==> src/rtl/compositor_pkg.sv <==
// Shared types and constants for the layer compositor: colour and rectangle
// structs, the fixed 16-entry palette and the rectangle span test.
package compositor_pkg;

    localparam int COORD_W   = 10;
    localparam int IDX_W     = 4;
    localparam int PAL_DEPTH = 16;

    typedef struct packed {
        logic [7:0] r;
        logic [7:0] g;
        logic [7:0] b;
    } rgb_t;

    typedef struct packed {
        logic [COORD_W-1:0] x;
        logic [COORD_W-1:0] y;
        logic [COORD_W-1:0] w;
        logic [COORD_W-1:0] h;
    } rect_t;

    typedef rgb_t palette_t [PAL_DEPTH];

    // Palette index 0 never reaches the screen; the layer below shows through.
    localparam logic [IDX_W-1:0] TRANSPARENT_IDX = 4'd0;

    localparam palette_t PALETTE = '{
        '{8'h00, 8'h00, 8'h00},   // 0: transparent, never displayed
        '{8'hFF, 8'h00, 8'h00},
        '{8'h00, 8'hFF, 8'h00},
        '{8'h00, 8'h00, 8'hFF},
        '{8'hFF, 8'hFF, 8'h00},
        '{8'hFF, 8'h00, 8'hFF},
        '{8'h00, 8'hFF, 8'hFF},
        '{8'hFF, 8'hFF, 8'hFF},
        '{8'h80, 8'h00, 8'h00},
        '{8'h00, 8'h80, 8'h00},
        '{8'h00, 8'h00, 8'h80},
        '{8'h80, 8'h80, 8'h00},
        '{8'h80, 8'h00, 8'h80},
        '{8'h00, 8'h80, 8'h80},
        '{8'h80, 8'h80, 8'h80},
        '{8'hC0, 8'hC0, 8'hC0}
    };

    // True when pos lies in [start, start+len). The end is formed in 11 bits
    // so a span running past 1023 is clipped instead of wrapping to 0.
    function automatic logic in_span(
        input logic [COORD_W-1:0] pos,
        input logic [COORD_W-1:0] start,
        input logic [COORD_W-1:0] len
    );
        logic [COORD_W:0] limit_s;
        limit_s = {1'b0, start} + {1'b0, len};
        return (pos >= start) && ({1'b0, pos} < limit_s);
    endfunction

endpackage

==> src/rtl/layer_hit_addr.sv <==
// Stage 0 for one sprite layer: registers whether the current pixel falls in
// the layer rectangle and the matching sprite ROM address.
module layer_hit_addr
    import compositor_pkg::*;
#(
    parameter int ADDR_W = 19
) (
    input  logic                clk,
    input  logic                reset,
    input  logic [COORD_W-1:0]  draw_x,
    input  logic [COORD_W-1:0]  draw_y,
    input  logic                pix_valid,
    input  logic                en,
    input  logic                hide,
    input  rect_t               rect,
    output logic                hit,
    output logic [ADDR_W-1:0]   addr
);

    localparam int PROD_W = 2 * COORD_W + 1;

    logic                hit_s;
    logic [COORD_W-1:0]  off_x_s;
    logic [COORD_W-1:0]  off_y_s;
    logic [PROD_W-1:0]   prod_s;
    logic [ADDR_W-1:0]   addr_s;

    // Hit test and row-major address; the address is forced to 0 on a miss.
    always_comb begin
        hit_s   = en & pix_valid & ~hide
                & in_span(draw_x, rect.x, rect.w)
                & in_span(draw_y, rect.y, rect.h);
        off_x_s = draw_x - rect.x;
        off_y_s = draw_y - rect.y;
        prod_s  = PROD_W'(off_y_s) * PROD_W'(rect.w) + PROD_W'(off_x_s);
        if (hit_s) begin
            addr_s = ADDR_W'(prod_s);
        end else begin
            addr_s = '0;
        end
    end

    // Stage-0 register for the hit flag and ROM address.
    always_ff @(posedge clk) begin
        if (reset) begin
            hit  <= 1'b0;
            addr <= '0;
        end else begin
            hit  <= hit_s;
            addr <= addr_s;
        end
    end

endmodule

==> src/rtl/layer_compositor.sv <==
// Multi-layer sprite compositor: per-layer rectangle hit and ROM address at
// stage 0, hit/valid delay matching the ROM latency, then a priority pick of
// the first opaque layer, palette lookup and background fallback.
module layer_compositor
    import compositor_pkg::*;
#(
    parameter int NUM_LAYERS = 4,
    parameter int ADDR_W     = 19,
    parameter int ROM_LAT    = 2,
    parameter int BLINK_BIT  = 4
) (
    input  logic                                 Clk,
    input  logic                                 Reset,
    input  logic [COORD_W-1:0]                   DrawX,
    input  logic [COORD_W-1:0]                   DrawY,
    input  logic                                 pix_valid,
    input  logic                                 frame_start,
    input  logic [NUM_LAYERS-1:0]                layer_en,
    input  logic [NUM_LAYERS-1:0]                layer_blink,
    input  logic [NUM_LAYERS-1:0][COORD_W-1:0]   layer_x,
    input  logic [NUM_LAYERS-1:0][COORD_W-1:0]   layer_y,
    input  logic [NUM_LAYERS-1:0][COORD_W-1:0]   layer_w,
    input  logic [NUM_LAYERS-1:0][COORD_W-1:0]   layer_h,
    output logic [NUM_LAYERS-1:0][ADDR_W-1:0]    sprite_addr,
    input  logic [NUM_LAYERS-1:0][IDX_W-1:0]     sprite_in,
    input  logic [23:0]                          bg_color,
    output logic [7:0]                           VGA_R,
    output logic [7:0]                           VGA_G,
    output logic [7:0]                           VGA_B,
    output logic                                 out_valid
);

    logic [7:0]              frame_cnt_r;
    logic                    blink_phase_s;
    logic [NUM_LAYERS-1:0]   hit0_s;
    logic [NUM_LAYERS-1:0]   hit_pipe_r   [1:ROM_LAT];
    logic                    valid_pipe_r [0:ROM_LAT];
    logic [NUM_LAYERS-1:0]   hit_al_s;
    logic                    valid_al_s;
    logic                    sel_found_s;
    logic [IDX_W-1:0]        sel_idx_s;
    rgb_t                    color_s;

    // Frame counter, advanced by each frame_start pulse and wrapping at 256.
    always_ff @(posedge Clk) begin
        if (Reset) begin
            frame_cnt_r <= 8'd0;
        end else if (frame_start) begin
            frame_cnt_r <= frame_cnt_r + 8'd1;
        end else begin
            frame_cnt_r <= frame_cnt_r;
        end
    end

    // The counter value before this cycle's increment sets the blink phase,
    // so a frame_start only affects pixels sampled after it.
    assign blink_phase_s = frame_cnt_r[BLINK_BIT];

    for (genvar g = 0; g < NUM_LAYERS; g++) begin : g_layer
        rect_t rect_s;
        logic  hide_s;

        assign rect_s = '{x: layer_x[g], y: layer_y[g], w: layer_w[g], h: layer_h[g]};
        assign hide_s = layer_blink[g] & blink_phase_s;

        layer_hit_addr #(
            .ADDR_W (ADDR_W)
        ) u_hit_addr (
            .clk       (Clk),
            .reset     (Reset),
            .draw_x    (DrawX),
            .draw_y    (DrawY),
            .pix_valid (pix_valid),
            .en        (layer_en[g]),
            .hide      (hide_s),
            .rect      (rect_s),
            .hit       (hit0_s[g]),
            .addr      (sprite_addr[g])
        );
    end

    // Delay hit flags and pix_valid so they line up with the ROM data.
    always_ff @(posedge Clk) begin
        if (Reset) begin
            for (int k = 0; k <= ROM_LAT; k++) begin
                valid_pipe_r[k] <= 1'b0;
            end
            for (int k = 1; k <= ROM_LAT; k++) begin
                hit_pipe_r[k] <= '0;
            end
        end else begin
            valid_pipe_r[0] <= pix_valid;
            hit_pipe_r[1]   <= hit0_s;
            for (int k = 1; k <= ROM_LAT; k++) begin
                valid_pipe_r[k] <= valid_pipe_r[k-1];
            end
            for (int k = 2; k <= ROM_LAT; k++) begin
                hit_pipe_r[k] <= hit_pipe_r[k-1];
            end
        end
    end

    assign hit_al_s   = hit_pipe_r[ROM_LAT];
    assign valid_al_s = valid_pipe_r[ROM_LAT];

    // Priority pick: scanning from the top layer down lets the
    // lowest-numbered opaque hit overwrite any higher-numbered one.
    always_comb begin
        sel_found_s = 1'b0;
        sel_idx_s   = TRANSPARENT_IDX;
        for (int l = NUM_LAYERS - 1; l >= 0; l--) begin
            if (hit_al_s[l] && (sprite_in[l] != TRANSPARENT_IDX)) begin
                sel_found_s = 1'b1;
                sel_idx_s   = sprite_in[l];
            end else begin
                sel_found_s = sel_found_s;
                sel_idx_s   = sel_idx_s;
            end
        end
    end

    // Colour select: blank outside the visible area, else sprite or background.
    always_comb begin
        if (!valid_al_s) begin
            color_s = '0;
        end else if (sel_found_s) begin
            color_s = PALETTE[sel_idx_s];
        end else begin
            color_s = rgb_t'(bg_color);
        end
    end

    // Output register for the composited colour and its valid flag.
    always_ff @(posedge Clk) begin
        if (Reset) begin
            VGA_R     <= 8'd0;
            VGA_G     <= 8'd0;
            VGA_B     <= 8'd0;
            out_valid <= 1'b0;
        end else begin
            VGA_R     <= color_s.r;
            VGA_G     <= color_s.g;
            VGA_B     <= color_s.b;
            out_valid <= valid_al_s;
        end
    end

endmodule

==> config.mk <==
export PLATFORM = asap7
export DESIGN_NAME = layer_compositor
export DESIGN_NICKNAME = d
export VERILOG_FILES = /design/src/rtl/compositor_pkg.sv /design/src/rtl/layer_hit_addr.sv /design/src/rtl/layer_compositor.sv
export SDC_FILE = /design/constraint.sdc
export NUM_CORES = 1
export LEC_CHECK = 0
export BUFFER_PORTS_ARGS = -buffer_cell BUFx2_ASAP7_75t_R
export CORE_AREA = 1 1 40.7 40.9
export CORNER = TC
export CTS_BUF_LIST = BUFx4_ASAP7_75t_R BUFx8_ASAP7_75t_R BUFx16f_ASAP7_75t_R
export DETAILED_ROUTE_END_ITERATION = 10
export DIE_AREA = 0 0 41.7 41.9
export PLACE_DENSITY_LB_ADDON = 0.25
export SYNTH_ARGS = -nofsm -noshare
export SYNTH_HDL_FRONTEND = slang
export SYNTH_HIERARCHICAL = 1
export SYNTH_MINIMUM_KEEP_SIZE = 0
export SYNTH_SLANG_ARGS = --single-unit
==> constraint.sdc <==
# times in ps, capacitances in fF
create_clock -name Clk -period 1280 [get_ports Clk]
set_clock_uncertainty 5 [all_clocks]
set_input_delay 128 -clock Clk [delete_from_list [all_inputs] [get_ports Clk]]
set_output_delay 128 -clock Clk [all_outputs]
set_load 5 [all_outputs]
==> impl_metrics.py, run 1 <==
metrics = {
    "floorplan": {
        "die_y_um": 41.9,
        "row_count": 147,
        "die_area_um2": 1750,
        "die_w_um": 41.7,
        "fp.coreArea_um2": 1570,
        "pin_count": 333,
        "start_util_pct": 24.8,
    },
    "detailed_routing": {
        "drt_pass1_iterations": 6,
        "wl_per_cell_um": 2.66,
        "wl_m4_um": 827,
        "drtIter0Drc": 568,
        "routed-wl-m3_mm": 4.74,
        "vias_per_cell": 6.94,
        "ant_nets": 0,
        "drc": 0,
        "dr_total_vias": 27600,
        "wl_m2_mm": 4.51,
        "drt-total-wl_mm": 10.6,
    },
    "setup_path": {
        "path_class": "in -> reg",
        "critPathMaxStageDelay_ps": 135,
        "cp-start-kind": "primary input",
        "r2r-start": "frame_cnt_r[4]$_SDFFE_PP0P_",
        "critical_path_required_ps": 1352,
        "cp_slowest_cell": "FAx1",
        "crit_top_cell": "FAx1",
        "crit_path_start": "DrawY[0]",
        "crit_fanout": 10,
        "cp_num_buf_inv": 6,
        "crit_path_end_kind": "register",
        "crit_arrival_ps": 1207,
        "cp_top_family": "adder cells",
    },
    "cts": {
        "cts_tree": "built",
        "path_clk_slew_ps": 13,
        "htree_num_levels": 4,
        "insertion_delay_ps": 96,
        "cts_buffers": 17,
        "cts_root_buffer": "BUFx8",
        "cts_setup_buffers": 0,
        "cts_hold_buf": 0,
        "cts_resized": 0,
        "clockBufferDepth": 2,
        "cts_num_sinks": 121,
    },
    "logic_synthesis": {
        "synth_top_cell_by_area": "FAx1",
        "synth_most_common_cell": "INVx1",
        "ys_seq_elements": 121,
        "syn_nets": 3900,
        "avgSynthCellArea_um2": 0.117,
        "ys_types": 57,
        "syn_area_um2": 390,
        "synth-warning-count": 37,
        "yosys-top-cells-area": "FAx1, XNOR2x2, AND2x2",
        "ys_seq_area_share_pct": 9.04,
        "ys_async_sr_fraction_pct": 0,
        "ys.flop_type": "DFFHQNx1",
        "synth_top_area_share_pct": 16.9,
        "synth_commonest_cells": "INVx1, AND2x2, FAx1",
        "synth_cells": 3344,
    },
    "timing": {
        "finalSetupTns_ps": 0,
        "setup_violations": 0,
        "finalHoldViolations": 0,
        "fin_crit_sh_pct": 88.7,
        "worst_slew_pin_slew_ps": 261,
        "clock.fmax_ghz": 0.881,
        "period_needed_ps": 1135,
        "rsz0062_at_grt": "false",
        "drv_slew": 0,
        "max_slew_margin_pct": 18.3,
    },
    "place": {
        "portBuffers": 332,
        "place_area_um2": 416,
        "place_hpwl_mm": 8.83,
        "place.gp.congestion": 0.560,
    },
    "global_routing": {
        "grt_max_degree": 30,
        "overflow": 0,
        "grt_usage_pct": 7.33,
        "grt_pass1_vias": 26200,
        "grt_pass1_wl_mm": 15.6,
    },
    "layout": {
        "multiInputGateArea_um2": 313,
        "fillCellCount": 7387,
        "final_area_um2": 423,
        "fin_nets": 4147,
        "drive_above_1_share_pct": 47.7,
        "area_delta_synth_final_pct": 8.45,
        "seq_area_um2": 35.3,
        "diodes": 0,
    },
    "flow_run": {
        "cap_violations": 0,
    },
    "power_and_ir_drop": {
        "power.density_nw_per_um2": 7590,
        "p_leak_nw": 320,
        "total_power_mw": 3.21,
        "vdd_drop_max_uv": 3890,
    },
    "min_path": {
        "min_from": "hit_pipe_r[1][2]$_SDFF_PP0_",
        "min_path_type": "reg -> reg",
    },
    "run_status": {
        "status": "complete, no violations",
    },
}
[layout make-up]
class / count / area share (%)
repair buffers: 344 / 5.97
multi-input cells: 2401 / 74.0
inverters: 706 / 7.37
clock buffers: 21 / 1.47
flip-flops and latches: 121 / 8.34
well taps: 368 / 2.54
clock inverters: 11 / 0.282
[cells in the final DEF (no fill, tap or decap), drive strengths merged, types with 3 or more instances in the layout]
cell type,count
AO32,8
NAND2,175
AOI221,11
FA,324
AO221,23
BUF,365
AND5,4
AO22,42
AO21,101
MAJ,179
OR3,44
OA211,43
AND3,76
AO211,3
NOR2,85
NOR3,9
DFFHQN,121
XNOR2,310
OA221,11
OAI22,7
OA31,4
OA21,47
OA22,36
INV,716
AOI211,11
XOR2,180
OR4,17
OA222,8
AOI21,38
AOI22,19
NAND3,9
OAI21,24
AND2,448
OR5,5
OR2,69
AO31,7
AND4,16
AO222,7
[worst reg2reg max path: cells and delay by family, from the launching register on]
kind | cells | stage delay (ps)
flip-flops | 1 | 50
buffers and inverters | 2 | 33
AO/OA/AOI/OAI | 3 | 97
AND/OR/NAND/NOR | 3 | 169
[registers in the layout, summed over array words and instances (netlist names)]
name	cells
frame_cnt_r	5
hit_pipe_r	8
VGA_G	8
g_layer.u_hit_addr/hit	4
VGA_R	8
VGA_B	8
valid_pipe_r	3
g_layer.u_hit_addr/addr	76
out_valid	1
[cells by family after synthesis]
| kind of cell | Yosys count | synth area share [%] |
|---|---|---|
| AO/OA/AOI/OAI | 451 | 14.7 |
| XOR/XNOR | 490 | 20.2 |
| adder cells (fa/ha/maj) | 503 | 23.0 |
| buffers and inverters | 822 | 10.7 |
| flip-flops | 121 | 9.04 |
| AND/OR/NAND/NOR | 957 | 22.4 |
[path summary, 6_finish.rpt]
check,endpoint,slack (ps),cells after the start
worst max register to register,g_layer[2].u_hit_addr/addr[16]$_SDFF_PP0_,916,8
worst max-delay path,g_layer[2].u_hit_addr/addr[17]$_SDFF_PP0_,145,28
worst min-delay path,hit_pipe_r[2][2]$_SDFF_PP0_,37,1
worst min register to register,hit_pipe_r[2][2]$_SDFF_PP0_,37,1
[through the flow]
stage | util (%) | hold WS, ps | instances | worst slack [ps]
final | 26.9 | 37.2 | 3972 | 145
after global routing | 26.9 | 39.3 | 3972 | 91.9
after CTS | 26.9 | 31.9 | 3972 | 144
after detailed placement | 26.4 | 44.6 | 3940 | 47.1
after global placement | 26.4 | 44.5 | 3940 | 42.4
after floorplan | - | 43.7 | 3344 | 177
[routing by layer]
layer / part of all wire [%] / GRT usage [%] / vias to the layer above
M7: 0 / 0 / -
M6: 0.085 / 0 / 0
M5: 4.5 / 2.30 / 4
M4: 7.8 / 2.41 / 200
M3: 45 / 13.7 / 1122
M2: 43 / 17.6 / 16000
M1: - / - / 10200
[power breakdown]
part	total, mW	switching [mW]	internal, mW
logic	2.91	1.36	1.55
registers	0.127	0.00200	0.125
clock network	0.175	0.0682	0.107
total	3.21	1.43	1.78
No activity file was read; power rests on OpenSTA's default activity.
==> run 2, diff against run 1 <==
- CORE_AREA: 1 1 40.7 40.9 -> 1 1 29.7 29.9
- DIE_AREA: 0 0 41.7 41.9 -> 0 0 30.7 30.9
==> run 2 against run 1 <==
First-iteration DRC count increased by 13%. Non-clock buffer count did not move. Utilization is 24 points higher. Largest cell class unchanged. Largest power group unchanged.
==> impl_metrics.py, run 2 (same netlist as run 1, synthesis figures left out) <==
metrics = {
    "timing": {
        "period_needed_ps": 1144,
        "drv_slew": 0,
        "finalSetupTns_ps": 0,
        "setup_slack_ps": 136,
        "fin_crit_sh_pct": 89.4,
        "clock.fmax_ghz": 0.874,
        "worst_slew_pin_slew_ps": 285,
        "rsz0062_at_grt": "false",
        "max_slew_margin_pct": 10.8,
        "finalHoldViolations": 0,
        "setup_violations": 0,
    },
    "setup_path": {
        "reg2reg_to": "g_layer[3].u_hit_addr/addr[6]$_SDFF_PP0_",
        "crit_fanout": 11,
        "critical_path_required_ps": 1338,
        "rrSetupSlack_ps": 894,
        "worstRegToRegCells": 8,
        "cp-start-kind": "primary input",
        "path_class": "in -> reg",
        "crit_arrival_ps": 1202,
        "r2r-start": "frame_cnt_r[4]$_SDFFE_PP0P_",
        "crit_path_start": "DrawY[0]",
        "crit_path_end_kind": "register",
    },
    "cts": {
        "htree_num_levels": 4,
        "cts_root_buffer": "BUFx8",
        "cts_buffers": 17,
        "cts_tree": "built",
        "cts_hold_buf": 0,
        "cts_num_sinks": 121,
        "path_clk_slew_ps": 13,
        "cts_setup_buffers": 0,
        "insertion_delay_ps": 85,
        "cts_resized": 0,
        "clockBufferDepth": 2,
    },
    "global_routing": {
        "grt_pass1_wl_mm": 13.3,
        "grt_usage_pct": 11.0,
        "grt_max_degree": 27,
        "grt_pass1_vias": 25600,
        "overflow": 0,
    },
    "floorplan": {
        "die_y_um": 30.9,
        "fp.coreArea_um2": 821,
        "start_util_pct": 47.6,
        "die_w_um": 30.7,
        "die_area_um2": 949,
        "pin_count": 333,
        "row_count": 106,
    },
    "layout": {
        "regMostFlops": "g_layer.u_hit_addr/addr",
        "drive_above_1_share_pct": 47.7,
        "area_delta_synth_final_pct": 7.75,
        "largest_reg_flops": 76,
        "final_cell_mix": "INVx1, AND2x2, BUFx2, FAx1, XNOR2x2",
        "final_common_cell": "INVx1",
        "diodes": 0,
        "fillCellCount": 4570,
        "fin_nets": 4147,
    },
    "detailed_routing": {
        "dr_total_vias": 27100,
        "drt-total-wl_mm": 8.50,
        "drt_pass1_iterations": 4,
        "wl_per_cell_um": 2.20,
        "ant_nets": 0,
        "vias_per_cell": 7.01,
        "drtIter0Drc": 644,
        "drc": 0,
    },
    "place": {
        "place.gp.congestion": 0.581,
        "place_hpwl_mm": 7.13,
        "dp_slack_ps": 51.8,
        "portBuffers": 332,
    },
    "power_and_ir_drop": {
        "vdd_drop_max_uv": 4580,
        "p_leak_nw": 320,
        "power.density_nw_per_um2": 7620,
    },
    "flow_run": {
        "cap_violations": 0,
    },
    "min_path": {
        "min_to": "hit_pipe_r[2][3]$_SDFF_PP0_",
        "min_from": "hit_pipe_r[1][3]$_SDFF_PP0_",
        "min_path_type": "reg -> reg",
        "min_delay_path_depth": 1,
    },
    "run_status": {
        "status": "complete, no violations",
    },
}
run 2: worst max-delay path by stage:
stage	to	slack, ps	cells past startpoint
after floorplan	g_layer[3].u_hit_addr/addr[17]$_SDFF_PP0_	177	27
after global placement	g_layer[3].u_hit_addr/addr[17]$_SDFF_PP0_	57	24
after detailed placement	g_layer[3].u_hit_addr/addr[17]$_SDFF_PP0_	52	24
after CTS	g_layer[3].u_hit_addr/addr[17]$_SDFF_PP0_	142	24
after global routing	g_layer[3].u_hit_addr/addr[17]$_SDFF_PP0_	108	28
final	g_layer[3].u_hit_addr/addr[17]$_SDFF_PP0_	136	24
run 2: critical path: stages:
cell,delay [ps]
BUFx2,33
INVx1,28
AND2x2,30
FAx1,181
AND2x2,60
XNOR2x2,32
XNOR2x2,37
FAx1,40
INVx1,19
FAx1,41
INVx1,20
FAx1,68
INVx1,20
FAx1,123
OA22x2,58
OA221x2,26
OR2x2,29
MAJx2,29
OA222x2,37
MAJx2,33
OA221x2,40
OA33x2,39
XNOR2x1,15
AND2x4,20
run 2: final cells by class:
class / instances / area (um2) / share of cell area, %
multi-input cells: 2401 / 313 / 74.5
flip-flops and latches: 121 / 35.3 / 8.39
inverters: 706 / 31.2 / 7.42
repair buffers: 344 / 25.3 / 6.02
well taps: 266 / 7.76 / 1.84
clock buffers: 22 / 6.47 / 1.54
clock inverters: 10 / 1.12 / 0.267
run 2: through the flow:
step,util (%),power [mW],cell area (um2),hold WS (ps),std cells
6_report,51.2,3.20,421,35.6,3870
5_1_grt,51.2,3.36,421,37.3,3870
3_3_place_gp,50.3,3.03,413,44.0,3838
3_5_place_dp,50.3,3.04,413,44.2,3838
4_1_cts,51.2,3.23,421,35.9,3870
2_1_floorplan,-,2.83,390,43.7,3344
run 2: layer usage:
metal | wire [um] | global-route usage [%] | share of wire (%) | vias up
M1 | - | - | - | 10200
M2 | 3190 | 25.4 | 37 | 15300
M3 | 3900 | 20.8 | 46 | 1360
M4 | 1010 | 4.07 | 12 | 193
M5 | 401 | 3.67 | 4.7 | 6
M6 | 0 | 0 | 0 | 0
M7 | 0 | 0 | 0 | -
run 2: power by group:
part	leakage (nW)	switching [mW]	total, mW	internal [mW]
clock	11.3	0.0648	0.175	0.111
combinational	282	1.34	2.90	1.56
sequential	26.5	0.00184	0.127	0.125
total	320	1.40	3.20	1.80
